===== config.mk =====
export PLATFORM = asap7
export DESIGN_NAME = conv_7x7_pass_scheduler_flat
export DESIGN_NICKNAME = d
export VERILOG_FILES = /design/src/rtl/conv_7x7_pass_scheduler_if.sv /design/src/rtl/conv_7x7_pass_scheduler.sv /design/src/flat_wrapper.sv
export SDC_FILE = /design/constraint.sdc
export NUM_CORES = 1
export LEC_CHECK = 0
export ABC_AREA = 1
export BUFFER_PORTS_ARGS = -buffer_cell BUFx3_ASAP7_75t_R
export CAP_MARGIN = 20
export CORE_MARGIN = 1.2
export CORE_UTILIZATION = 50
export CORNER = WC
export CTS_CLUSTER_SIZE = 12
export DETAILED_ROUTE_END_ITERATION = 8
export GPL_TIMING_DRIVEN = 0
export HOLD_SLACK_MARGIN = 5.0
export PLACE_DENSITY = 0.84
export SYNTH_ARGS = -nofsm -noshare
export SYNTH_HDL_FRONTEND = slang
export SYNTH_SLANG_ARGS = --single-unit

===== constraint.sdc =====
# times in ps, capacitances in fF
create_clock -name clk -period 689 [get_ports clk]
set_clock_uncertainty 10 [all_clocks]
set_input_delay 137.8 -clock clk [delete_from_list [all_inputs] [get_ports clk]]
set_output_delay 137.8 -clock clk [all_outputs]
set_load 0.5 [all_outputs]

===== src/rtl/conv_7x7_pass_scheduler_if.sv =====
// Handshake/memory/pipeline bundle for conv_7x7_pass_scheduler.
// Carries perf_cycles only when CONV7_SCHED_PERF_EN is defined.
interface conv_7x7_pass_scheduler_if #(
  parameter int unsigned DATA_WIDTH      = 32,
  parameter int unsigned ADDR_WIDTH      = 20,
  parameter int unsigned CHANNEL_NUM_OUT = 64
);
  localparam int unsigned ChW = (CHANNEL_NUM_OUT > 1) ? $clog2(CHANNEL_NUM_OUT) : 1;

  logic                  start;
  logic                  busy;
  logic                  done;
  logic [ChW-1:0]        ch_idx;
  logic                  w_rd_en;
  logic [ADDR_WIDTH-1:0] w_rd_addr;
  logic [DATA_WIDTH-1:0] w_rd_data;
  logic                  valid_weight_out;
  logic [DATA_WIDTH-1:0] weight_out;
  logic                  p_rd_en;
  logic [ADDR_WIDTH-1:0] p_rd_addr;
  logic [DATA_WIDTH-1:0] p_rd_data;
  logic                  valid_pxl_out;
  logic [DATA_WIDTH-1:0] pxl_out;
  logic                  valid_res_in;
  logic                  err;
`ifdef CONV7_SCHED_PERF_EN
  logic [31:0]           perf_cycles;
`endif

  modport master (
`ifdef CONV7_SCHED_PERF_EN
    input  perf_cycles,
`endif
    output start, w_rd_data, p_rd_data, valid_res_in,
    input  busy, done, ch_idx, w_rd_en, w_rd_addr, valid_weight_out, weight_out,
    input  p_rd_en, p_rd_addr, valid_pxl_out, pxl_out, err
  );

  modport slave (
`ifdef CONV7_SCHED_PERF_EN
    output perf_cycles,
`endif
    input  start, w_rd_data, p_rd_data, valid_res_in,
    output busy, done, ch_idx, w_rd_en, w_rd_addr, valid_weight_out, weight_out,
    output p_rd_en, p_rd_addr, valid_pxl_out, pxl_out, err
  );
endinterface


===== src/rtl/conv_7x7_pass_scheduler.sv =====
// Runs one 7x7 conv layer as CHANNEL_NUM_OUT passes: weights, then image, then drain results.
// Optional busy-cycle counter on perf_cycles when CONV7_SCHED_PERF_EN is defined.
module conv_7x7_pass_scheduler #(
  parameter int unsigned DATA_WIDTH      = 32,
  parameter int unsigned KERNEL          = 7,
  parameter int unsigned CHANNEL_NUM_IN  = 3,
  parameter int unsigned CHANNEL_NUM_OUT = 64,
  parameter int unsigned IMAGE_SIZE      = 50176,
  parameter int unsigned OUT_SIZE        = 12544,
  parameter int unsigned ADDR_WIDTH      = 20
) (
  input logic                    clk,
  input logic                    reset,
  conv_7x7_pass_scheduler_if.slave bus
);
  localparam int unsigned ChW = (CHANNEL_NUM_OUT > 1) ? $clog2(CHANNEL_NUM_OUT) : 1;
  localparam int unsigned ResW = $clog2(OUT_SIZE + 1);
  localparam logic [ADDR_WIDTH-1:0] WnLast = ADDR_WIDTH'(KERNEL * KERNEL * CHANNEL_NUM_IN - 1);
  localparam logic [ADDR_WIDTH-1:0] PnLast = ADDR_WIDTH'(IMAGE_SIZE * CHANNEL_NUM_IN - 1);
  localparam logic [ResW-1:0]       ResFull = ResW'(OUT_SIZE);
  localparam logic [ResW-1:0]       ResLast = ResW'(OUT_SIZE - 1);
  localparam logic [ChW-1:0]        ChLast  = ChW'(CHANNEL_NUM_OUT - 1);

  localparam logic [2:0] S_IDLE   = 3'd0;
  localparam logic [2:0] S_LOAD_W = 3'd1;
  localparam logic [2:0] S_STREAM = 3'd2;
  localparam logic [2:0] S_DRAIN  = 3'd3;
  localparam logic [2:0] S_DONE   = 3'd4;

  logic [2:0]            r_state;
  logic [ADDR_WIDTH-1:0] r_cnt;
  logic [ADDR_WIDTH-1:0] r_w_addr;
  logic [ADDR_WIDTH-1:0] r_p_addr;
  logic [ResW-1:0]       r_res_cnt;
  logic [ChW-1:0]        r_ch;
  logic                  r_err;
  logic                  r_vw;
  logic                  r_vp;
  logic [DATA_WIDTH-1:0] r_wo;
  logic [DATA_WIDTH-1:0] r_po;

  logic w_in_pass;
  logic w_res_full;
  logic w_pass_done;

  assign w_in_pass   = (r_state == S_LOAD_W) || (r_state == S_STREAM) || (r_state == S_DRAIN);
  assign w_res_full  = (r_res_cnt == ResFull);
  // The completing result and the DRAIN exit share one edge.
  assign w_pass_done = w_res_full || ((r_res_cnt == ResLast) && bus.valid_res_in);

  always_ff @(posedge clk) begin
    if (!reset) begin
      r_state   <= S_IDLE;
      r_cnt     <= '0;
      r_w_addr  <= '0;
      r_p_addr  <= '0;
      r_res_cnt <= '0;
      r_ch      <= '0;
      r_err     <= 1'b0;
      r_vw      <= 1'b0;
      r_vp      <= 1'b0;
      r_wo      <= '0;
      r_po      <= '0;
    end else begin
      r_vw <= (r_state == S_LOAD_W);
      r_vp <= (r_state == S_STREAM);
      if (r_state == S_LOAD_W) r_wo <= bus.w_rd_data;
      if (r_state == S_STREAM) r_po <= bus.p_rd_data;

      if (bus.valid_res_in) begin
        if (!w_in_pass || w_res_full) r_err <= 1'b1;
        else                          r_res_cnt <= r_res_cnt + ResW'(1);
      end

      case (r_state)
        S_IDLE: begin
          if (bus.start) begin
            r_state   <= S_LOAD_W;
            r_ch      <= '0;
            r_err     <= bus.valid_res_in;
            r_w_addr  <= '0;
            r_cnt     <= '0;
            r_res_cnt <= '0;
          end
        end
        S_LOAD_W: begin
          if (r_cnt == WnLast) begin
            r_cnt    <= '0;
            r_p_addr <= '0;
            r_state  <= S_STREAM;
          end else begin
            r_cnt    <= r_cnt + ADDR_WIDTH'(1);
            r_w_addr <= r_w_addr + ADDR_WIDTH'(1);
          end
        end
        S_STREAM: begin
          if (r_p_addr == PnLast) r_state <= S_DRAIN;
          else                    r_p_addr <= r_p_addr + ADDR_WIDTH'(1);
        end
        S_DRAIN: begin
          if (w_pass_done) begin
            if (r_ch == ChLast) begin
              r_state <= S_DONE;
            end else begin
              // Weight blocks are contiguous, so the next base is last address + 1.
              r_ch      <= r_ch + ChW'(1);
              r_w_addr  <= r_w_addr + ADDR_WIDTH'(1);
              r_cnt     <= '0;
              r_res_cnt <= '0;
              r_state   <= S_LOAD_W;
            end
          end
        end
        S_DONE:  r_state <= S_IDLE;
        default: r_state <= S_IDLE;
      endcase
    end
  end

  assign bus.busy             = (r_state != S_IDLE);
  assign bus.done             = (r_state == S_DONE);
  assign bus.ch_idx           = r_ch;
  assign bus.w_rd_en          = (r_state == S_LOAD_W);
  assign bus.w_rd_addr        = r_w_addr;
  assign bus.p_rd_en          = (r_state == S_STREAM);
  assign bus.p_rd_addr        = r_p_addr;
  assign bus.valid_weight_out = r_vw;
  assign bus.weight_out       = r_wo;
  assign bus.valid_pxl_out    = r_vp;
  assign bus.pxl_out          = r_po;
  assign bus.err              = r_err;

`ifdef CONV7_SCHED_PERF_EN
  logic [31:0] r_perf;

  always_ff @(posedge clk) begin
    if (!reset) begin
      r_perf <= '0;
    end else if ((r_state == S_IDLE) && bus.start) begin
      r_perf <= '0;
    end else if (bus.busy && (r_perf != 32'hFFFF_FFFF)) begin
      r_perf <= r_perf + 32'd1;
    end
  end

  assign bus.perf_cycles = r_perf;
`endif
endmodule

===== src/flat_wrapper.sv =====
// flat-port wrapper written by rule: the top's interface ports become plain ports
module conv_7x7_pass_scheduler_flat 
#(
  parameter int unsigned DATA_WIDTH      = 32,
  parameter int unsigned KERNEL          = 7,
  parameter int unsigned CHANNEL_NUM_IN  = 3,
  parameter int unsigned CHANNEL_NUM_OUT = 64,
  parameter int unsigned IMAGE_SIZE      = 50176,
  parameter int unsigned OUT_SIZE        = 12544,
  parameter int unsigned ADDR_WIDTH      = 20
)
  (clk, reset, bus_start, bus_w_rd_data, bus_p_rd_data, bus_valid_res_in, bus_busy, bus_done, bus_ch_idx, bus_w_rd_en, bus_w_rd_addr, bus_valid_weight_out, bus_weight_out, bus_p_rd_en, bus_p_rd_addr, bus_valid_pxl_out, bus_pxl_out, bus_err);
  conv_7x7_pass_scheduler_if #(.DATA_WIDTH(DATA_WIDTH), .ADDR_WIDTH(ADDR_WIDTH), .CHANNEL_NUM_OUT(CHANNEL_NUM_OUT)) bus_i ();
  input logic clk;
  input logic reset;
  input wire logic [$bits(bus_i.start)-1:0] bus_start;
  input wire logic [$bits(bus_i.w_rd_data)-1:0] bus_w_rd_data;
  input wire logic [$bits(bus_i.p_rd_data)-1:0] bus_p_rd_data;
  input wire logic [$bits(bus_i.valid_res_in)-1:0] bus_valid_res_in;
  output wire logic [$bits(bus_i.busy)-1:0] bus_busy;
  output wire logic [$bits(bus_i.done)-1:0] bus_done;
  output wire logic [$bits(bus_i.ch_idx)-1:0] bus_ch_idx;
  output wire logic [$bits(bus_i.w_rd_en)-1:0] bus_w_rd_en;
  output wire logic [$bits(bus_i.w_rd_addr)-1:0] bus_w_rd_addr;
  output wire logic [$bits(bus_i.valid_weight_out)-1:0] bus_valid_weight_out;
  output wire logic [$bits(bus_i.weight_out)-1:0] bus_weight_out;
  output wire logic [$bits(bus_i.p_rd_en)-1:0] bus_p_rd_en;
  output wire logic [$bits(bus_i.p_rd_addr)-1:0] bus_p_rd_addr;
  output wire logic [$bits(bus_i.valid_pxl_out)-1:0] bus_valid_pxl_out;
  output wire logic [$bits(bus_i.pxl_out)-1:0] bus_pxl_out;
  output wire logic [$bits(bus_i.err)-1:0] bus_err;
  assign bus_i.start = bus_start;
  assign bus_i.w_rd_data = bus_w_rd_data;
  assign bus_i.p_rd_data = bus_p_rd_data;
  assign bus_i.valid_res_in = bus_valid_res_in;
  assign bus_busy = bus_i.busy;
  assign bus_done = bus_i.done;
  assign bus_ch_idx = bus_i.ch_idx;
  assign bus_w_rd_en = bus_i.w_rd_en;
  assign bus_w_rd_addr = bus_i.w_rd_addr;
  assign bus_valid_weight_out = bus_i.valid_weight_out;
  assign bus_weight_out = bus_i.weight_out;
  assign bus_p_rd_en = bus_i.p_rd_en;
  assign bus_p_rd_addr = bus_i.p_rd_addr;
  assign bus_valid_pxl_out = bus_i.valid_pxl_out;
  assign bus_pxl_out = bus_i.pxl_out;
  assign bus_err = bus_i.err;
  conv_7x7_pass_scheduler #(.DATA_WIDTH(DATA_WIDTH), .KERNEL(KERNEL), .CHANNEL_NUM_IN(CHANNEL_NUM_IN), .CHANNEL_NUM_OUT(CHANNEL_NUM_OUT), .IMAGE_SIZE(IMAGE_SIZE), .OUT_SIZE(OUT_SIZE), .ADDR_WIDTH(ADDR_WIDTH)) u_core (.clk(clk), .reset(reset), .bus(bus_i));
endmodule

Word level (Yosys, flattened, before mapping)
Cells that the tools add are included.

Bits in registers: 150. Bits of input ports: 68. Word-level logic and storage cells: 80.

Add/sub/neg operators: 5. Equal/unequal tests: 16. Multiplexer cells: 32. Reductions and logical operators: 16.

Operators by type and width (count): $mux W20 (9); $pmux W20 S3 (2); $mux W14 (5); $add A20 B1 Y20 const B (3); $pmux W20 S2 (1); $eq A14 B14 Y1 const B (2); $pmux W14 S2 (1); $eq A20 B18 Y1 const B (1); $eq A20 B8 Y1 const B (1); $mux W6 (3); $mux W3 (5); $add A14 B1 Y14 const B (1); $pmux W3 S4 (1); $pmux W6 S2 (1); $reduce_and A4 Y1 (3); $ne A2 B2 Y1 const B (4); $add A6 B1 Y6 const B (1); $eq A3 B2 Y1 const B (2); $eq A6 B6 Y1 const B (1); $ne A2 B1 Y1 const B (3); $reduce_bool A3 Y1 (2); $reduce_and A5 Y1 (1); $logic_or A1 B1 Y1 (4); $mux W1 (4); 7 further kinds (8).

Longest topological paths before layout
Gate-level depths: netlist (run 1).

Depth in word-level cells: 10. Mapped depth: 11.

Worst setup path after synthesis (run 1)
No wires, ideal clock.

Path kind: reg-to-reg. Start: reg u_core.r_state[0]. End: reg u_core.r_p_addr[7], in the netlist u_core.bus.p_rd_addr[7]. Setup time: 29.9 ps. Arrival time: 421.7 ps. Data required time: 649.1 ps. Path slack: 227.4 ps. Stages on the path, launching flop included: 9. Period minus slack after synthesis: 461.6 ps. Cells stage by stage: DFFHQNx1 INVx3 AND3x4 BUFx6f OAI21x1 NAND2x2 OAI21x1 BUFx6f OAI22x1.

Cells in the longest elaborated chain, start to end: 3. Elaborated cells between the ends (all ways): 7.

RTL lines: start: declaration (RTL line conv_7x7_pass_scheduler.sv:30) `logic [2:0] r_state;`; start signal: assignment (RTL line conv_7x7_pass_scheduler.sv:53) `r_state <= S_IDLE;`; start signal: assignment (RTL line conv_7x7_pass_scheduler.sv:78) `r_state <= S_LOAD_W;`; start signal: assignment (RTL line conv_7x7_pass_scheduler.sv:90) `r_state <= S_STREAM;`; $eq A3 B2 Y1 or $eq A3 B1 Y1 (tied branches) (RTL line conv_7x7_pass_scheduler.sv:75) `case (r_state)`; $ne A2 B2 Y1 (no source line), or another cell as far along; $reduce_and A3 Y1 (no source line); end signal: assignment (RTL line conv_7x7_pass_scheduler.sv:98) `else r_p_addr <= r_p_addr + ADDR_WIDTH'(1);`; end: declaration (RTL line conv_7x7_pass_scheduler.sv:33) `logic [ADDR_WIDTH-1:0] r_p_addr;`.

Parallel ways exist; a longest one is shown, timed or not. A chain may end at the register's enable or synchronous reset.

Worst setup path after layout (run 1)
Start: reg u_core.r_state[1]. End: out bus_p_rd_en.

Cells in the longest elaborated chain, start to end: 1.

RTL lines: $eq A3 B2 Y1 (RTL line conv_7x7_pass_scheduler.sv:125) `assign bus.p_rd_en = (r_state == S_STREAM);`; end: declaration (RTL line flat_wrapper.sv:27) `output wire logic [$bits(bus_i.p_rd_en)-1:0] bus_p_rd_en;`.

No other way between the ends.

==> summary.txt, run 1 <==
Outcome
  • Status: complete, no violations

STA
  • Worst Max-Slew Pin Slew: 180.3 ps
  • Fmax: 1519 MHz
  • Slack of the critical path: 30.78 ps
  • Final hold viol count: 0
  • Final worst-path cycle share: 95.53%
  • Final TNS setup: 0 ps
  • Slew HR: 43.66%
  • Slew Limit Fails: 0
  • Fin crit period: 658.2 ps
  • Final setup fails: 0
  • Unrepaired setup endpoints after global routing: false

Clock tree
  • Worst-path clk slew: 31 ps
  • Longest Clk Path Bufs: 2
  • Hold buffer count at CTS: 0
  • CTS tree: done
  • Clock Latency Late Sink: 128 ps
  • Num CTS Buffers: 17
  • Post_cts resized: 0
  • Clock sink count: 150
  • Post-CTS Setup Inserts: 0
  • Max H-tree Level: 4
  • Root buffer cell: BUFx4

Floorplan
  • I/O pin total: 185
  • Core Area: 240.2 sq um
  • Chip Height: 18.09 microns
  • Die area: 327.4 sq um
  • Num rows: 57
  • Initial Util: 51.28%
  • Die width: 18.09 microns

Detailed routing
  • DRT iter0 DRCs: 228
  • Remaining antenna violation count: 0
  • M2 wire length: 957 microns
  • Vias per Instance: 6.704
  • Avg WL per Cell: 1.969 microns
  • Via count: 8,950
  • Drt pass-1 iters: 4
  • M3 wire length: 1.306 mm
  • Routed wire length: 2.629 mm
  • Post-route DRC: 0
  • DR WL M4: 196 microns

GRT
  • GRT Util Overall: 9.891%
  • Largest net degree at the start of global routing: 18
  • Number of global-route vias before repair: 8,632
  • Total grt overflow: 0
  • Global-route wire length before repair: 4.200 mm

Cells and area
  • Net count, final: 1,276
  • N_diodes: 0
  • P&R area growth vs syn: 22.34%
  • Layout cell share with drive strength beyond 1: 39.56%
  • Register area: 43.74 sq um
  • Utilization after layout: 62.73%
  • Multi-input logic area: 68.32 sq um
  • Fill cells: 1,175

Worst setup path
  • Worst Setup End Kind: output pin
  • Crit path buf inv count: 4
  • Largest stage delay, worst path: 110 ps
  • CP Depth: 5
  • Critical path arrival: 510 ps
  • R2r startpoint: u_core.r_state[0]
  • Req. time, crit path: 541 ps
  • R2R Path End: u_core.bus.p_rd_addr[4]
  • R2R Setup Slk: 166 ps
  • Crit path cell chain: INVx2 > AND3x1 > BUFx2 > BUFx2 > BUFx3
  • CP Class: reg -> out
  • Crit start category: register
  • Top delay family on crit path: buffers and inverters
  • Critical path fanouts, max: 10
  • R2R depth: 8
  • Critical path's slowest cell: DFFHQNx1
  • Cell seen most often among critical-path stages: BUFx2

Min path
  • Worst Hold Class: in -> reg
  • Min-delay src: bus_p_rd_data[29]
  • WHS Path Cells: 2
  • Hold worst-path end: u_core.bus.pxl_out[29]

Synth
  • Net Count, Synth: 1,073
  • Mapped cell area: 123.2 sq um
  • Synth unique cells: 31
  • Syn Area/Cell: 0.1225 sq um
  • Sequential-to-total area share from yosys stat: 35.52%
  • Post-synthesis cell count: 1,005
  • YS warnings: 1
  • Flops & latches, synth: 150

Run
  • Max cap viols: 0

Place
  • Routability congestion estimate: 0.5756
  • Buffers on Ports: 184
  • Post-DP HPWL: 2.050 mm
  • Pre-CTS WS: 163.2 ps

Pwr
  • Max VDD drop: 2.839 mV
  • Power density over the cells: 5332 mW/mm^2
  • Pwr Total: 803.4 uW
  • Leak pwr: 2.104 uW
## kinds of logic after synthesis
kind of cell    Yosys count  synth area share (%)
compound gates          311                 27.50
xor+xnor                 30                 3.907
simple gates            302                 24.07
flops                   150                 35.52
buf+inv                 212                 9.009
## layout by cell type (no fill, tap or decap), types with 2 or more instances in the layout
cell type       n
XNOR2x2         2
INVx1         156
BUFx24          2
OR4x1           3
NAND3x1        14
BUFx6f          3
XOR2x2         28
AND2x4          2
OR3x1           4
NAND2x2         7
DFFHQNx1      150
AND2x2         20
INVx3           2
NAND2x1       104
CKINVDCx5p33    3
NOR2x2          7
OAI21x1        64
AND3x1         30
BUFx10         17
BUFx2          33
INVx6           2
OR2x2           2
CKINVDCx8       2
NOR3x1          6
INVx2          11
OAI22x1        10
AND4x1          4
NOR2x1         95
AOI21x1        75
BUFx3         190
CKINVDCx6p67    4
NAND3x2         2
OA21x2        139
AO21x1         23
## cells in the mapped netlist (all sizes together)
master  instances  area (sq um)
AND2           22         2.041
AND3           31         2.829
AND4            4        0.4082
AO21           23         2.012
AOI21          75         8.748
BUF            43         3.485
DFFHQN        150         43.74
INV           169         7.611
NAND2         111         10.12
NAND3          16         2.829
NOR2          102         9.331
NOR3            7         1.254
OA21          139         14.19
OAI21          64         7.465
OAI22          10         1.458
OR2             2        0.1750
OR3             4        0.3499
OR4             3        0.3062
XNOR2           2        0.3208
XOR2           28         4.491
## power breakdown
part	leakage (uW)	total [uW]	switching [uW]	internal (uW)
Combinational	1.59	303	161	141
Clock	0.122	218	98.2	120
Sequential	0.389	282	13.8	268
Total	2.10	803	273	529
## registers in the layout, indices dropped and copies added (netlist names)
name	flops
u_core.bus.err	1
u_core.bus.ch_idx	6
u_core.bus.weight_out	32
u_core.bus.valid_weight_out	1
u_core.bus.w_rd_addr	20
u_core.r_cnt	20
u_core.r_state	3
u_core.bus.pxl_out	32
u_core.bus.p_rd_addr	20
u_core.r_res_cnt	14
u_core.bus.valid_pxl_out	1
## metrics by stage
step / cells / hold WS [ps] / instance area (sq um)
3_3_place_gp: 1303 / 66.30 / 142.6
5_1_grt: 1335 / 25.40 / 150.7
2_1_floorplan: 1005 / 64.28 / 123.2
6_report: 1335 / 31.96 / 150.7
4_1_cts: 1335 / 30.25 / 150.7
3_5_place_dp: 1303 / 66.85 / 142.6
## layer usage
metal / vias up / share of wire [%] / track usage [%]
M1: 3610 / - / -
M2: 4750 / 36 / 21.06
M3: 421 / 50 / 20.38
M4: 169 / 7.5 / 2.918
M5: 0 / 6.4 / 3.905
M6: 0 / 0 / 0
M7: - / 0 / 0
## final cells by class
cell class                 count  area share (%)
buffer                        43           2.313
clock inverter                12           2.419
tap                          114           2.206
sequential                   150           29.03
timing repair buffer         184           10.68
clock buffer                  20           2.951
multi-input combinational    643           45.35
inverter                     169           5.051
## how the worst max path moves through the flow
| stage | startpoint | endpoint | slack (ps) |
|---|---|---|---|
| finish | u_core.r_state[1] | bus_p_rd_en | 31 |
| global route | u_core.r_state[1] | bus_p_rd_en | 7 |
| CTS | u_core.r_state[1] | bus_p_rd_en | 25 |
| detailed placement | u_core.r_state[1] | bus_p_rd_en | 163 |
| global placement | u_core.r_state[1] | bus_p_rd_en | 166 |
| floorplan | u_core.r_state[0] | u_core.bus.p_rd_addr[7] | 227 |
(Power assumes the default switching activity.)
==> inputs of run 2 (changes only) <==
PLACE_DENSITY = 0.86   (was 0.84)
RECOVER_POWER = 100   (was default)
clock period = 650 ps   (was 689 ps; I/O delays follow)
==> summary.txt, run 2 (synthesis gave the netlist of run 1 again) <==
Outcome
  • Status: complete, no violations

Min path
  • Worst Hold Class: in -> reg
  • WHS Path Cells: 2 (unchanged)
  • Hold worst-path end: u_core.bus.weight_out[15]
  • Min-delay src: bus_w_rd_data[15]

Detailed routing
  • DRT iter0 DRCs: 155 (-32%)
  • Highest Signal Layer: M5
  • Post-route DRC: 0 (unchanged)
  • Routed wire length: 2.655 mm (+0.99%)
  • Avg WL per Cell: 1.987 microns (+0.91%)
  • Via count: 8,944 (-0.067%)
  • DR WL M4: 203 microns (+3.6%)
  • Drt pass-1 iters: 4 (unchanged)
  • M3 wire length: 1.331 mm (+1.9%)
  • Vias per Instance: 6.695 (-0.14%)
  • Remaining antenna violation count: 0 (unchanged)
  • M2 wire length: 960 microns (+0.31%)

Worst setup path
  • R2R Path End: u_core.bus.p_rd_addr[18]
  • Cell seen most often among critical-path stages: BUFx2
  • Critical path arrival: 479 ps (-31 ps)
  • R2r startpoint: u_core.r_state[0]
  • Critical path fanouts, max: 10 (unchanged)
  • CP Class: reg -> out
  • Req. time, crit path: 510 ps (-31 ps)
  • R2R depth: 9 (+1)
  • Crit start category: register
  • Crit path cell chain: INVx2 > AND3x1 > BUFx2 > BUFx2 > BUFx3
  • Critical path's slowest cell: DFFHQNx1
  • Crit path buf inv count: 4 (unchanged)
  • Largest stage delay, worst path: 98 ps (-12 ps)
  • Worst Setup End Kind: output pin
  • Top delay family on crit path: buffers and inverters
  • R2R Setup Slk: 47 ps (-119 ps)

STA
  • Unrepaired setup endpoints after global routing: false
  • Final hold viol count: 0 (unchanged)
  • Worst Max-Slew Pin Slew: 175.0 ps (-5.294 ps)
  • Fmax: 1614 MHz
  • Final TNS setup: 0 ps (unchanged)
  • Final worst-path cycle share: 95.31%
  • Slack of the critical path: 30.52 ps (-0.2607 ps)
  • Slew Limit Fails: 0 (unchanged)
  • Final setup fails: 0 (unchanged)
  • Slew HR: 45.31% (+1.7 points)
  • Fin crit period: 619.5 ps

Floorplan
  • Core Area: 240.2 sq um (unchanged)
  • I/O pin total: 185 (unchanged)
  • Chip Height: 18.09 microns (unchanged)
  • Die width: 18.09 microns (unchanged)
  • Initial Util: 51.28% (unchanged)
  • Die area: 327.4 sq um (unchanged)
  • Num rows: 57 (unchanged)

Place
  • Pre-CTS WS: 132.1 ps (-31.03 ps)
  • Post-DP HPWL: 2.038 mm (-0.60%)
  • Number of instances in the placed design: 1,303 (unchanged)
  • Buffers on Ports: 184 (unchanged)
  • Routability congestion estimate: 0.5891 (+2.3%)

GRT
  • Total grt overflow: 0 (unchanged)
  • Largest net degree at the start of global routing: 17 (-1)
  • Global-route wire length before repair: 4.191 mm (-0.21%)
  • GRT Util Overall: 9.895% (about the same)
  • Number of global-route vias before repair: 8,452 (-2.1%)

Clock tree
  • Root buffer cell: BUFx4
  • Hold buffer count at CTS: 0 (unchanged)
  • Worst-path clk slew: 29 ps (-3 ps)
  • Max H-tree Level: 4 (unchanged)
  • Clock Latency Late Sink: 127 ps (about the same)
  • Num CTS Buffers: 17 (unchanged)
  • Longest Clk Path Bufs: 2 (unchanged)
  • Clock sink count: 150 (unchanged)
  • CTS tree: done

Pwr
  • Power density over the cells: 5462 mW/mm^2 (+2.4%)
  • Leak pwr: 1.958 uW (-6.9%)
  • Max VDD drop: 3.181 mV (+12%)

Cells and area
  • Fill cells: 1,284 (+9.3%)
  • Non-filler instance count after layout: 1,336 (+0.075%)
  • Utilization after layout: 61.11% (-1.6 points)
  • Most common cell after layout, fill and taps aside: INVx1
  • P&R area growth vs syn: 19.18%
  • Layout cell share with drive strength beyond 1: 38.63% (-0.93 points)
  • Most frequent cells in the layout: INVx1, BUFx2, DFFHQNx1, OA21x2, NAND2x1
  • N_diodes: 0 (unchanged)
  • Net count, final: 1,278 (+0.16%)

Run
  • Max cap viols: 0 (unchanged)
==> run 2: cell types whose count changed in the layout (fill, tap and decap cells not counted), moves of 3 or more <==
| cell | before | now |
|---|---|---|
| BUFx2 | 33 | 155 |
| INVx5 | 0 | 3 |
| NAND2x2 | 7 | 3 |
| NAND2x1 | 104 | 108 |
| BUFx3 | 190 | 73 |
| INVx1 | 156 | 163 |
| INVx2 | 11 | 4 |
==> run 2: worst max path at each step <==
| stage | cells after the start | slack [ps] | from | to |
|---|---|---|---|---|
| floorplan | 8 | 188 | u_core.r_state[0] | u_core.bus.p_rd_addr[7] |
| global placement | 8 | 135 | u_core.r_state[0] | u_core.bus.p_rd_addr[13] |
| detailed placement | 8 | 132 | u_core.r_state[0] | u_core.bus.p_rd_addr[13] |
| CTS | 5 | 3 | u_core.r_state[1] | bus_p_rd_en |
| global route | 5 | 10 | u_core.r_state[1] | bus_p_rd_en |
| finish | 5 | 31 | u_core.r_state[1] | bus_p_rd_en |
==> run 2: metrics by stage <==
stage,power [uW],hold slack [ps],area (sq um)
after floorplan,533.8,64.28,123.2
after global placement,626.1,66.53,142.6
after detailed placement,628.8,68.04,142.6
after CTS,822.7,23.09,149.0
after global routing,826.3,16.87,146.8
final,801.7,23.86,146.8
==> run 2: power by group <==
part	switching, uW	internal (uW)	total [uW]	leakage (uW)
logic	168	134	304	1.47
clock network	101	98.2	199	0.0987
registers	13.9	284	298	0.389
==> run 2: layout make-up <==
cell class | instances | area [sq um] | area share [%]
inverters | 169 | 7.509 | 5.116
well taps | 114 | 3.324 | 2.265
flip-flops and latches | 150 | 43.75 | 29.81
multi-input cells | 643 | 67.97 | 46.31
repair buffers | 186 | 14.59 | 9.943
clock buffers | 17 | 3.368 | 2.295
clock inverters | 14 | 3.018 | 2.056
plain buffers | 43 | 3.237 | 2.205
==> run 2: per-layer routing <==
layer	vias to the layer above	track usage (%)
M1	3613	-
M2	4703	21.05
M5	0	4.079
M7	-	0
M4	168	3.002
M3	460	20.20
M6	0	0
==> run 2: what timing repair did <==
item	in CTS	in global routing
gates resized for setup	0	1
setup endpoints to repair	0	1
setup buffers	0	2
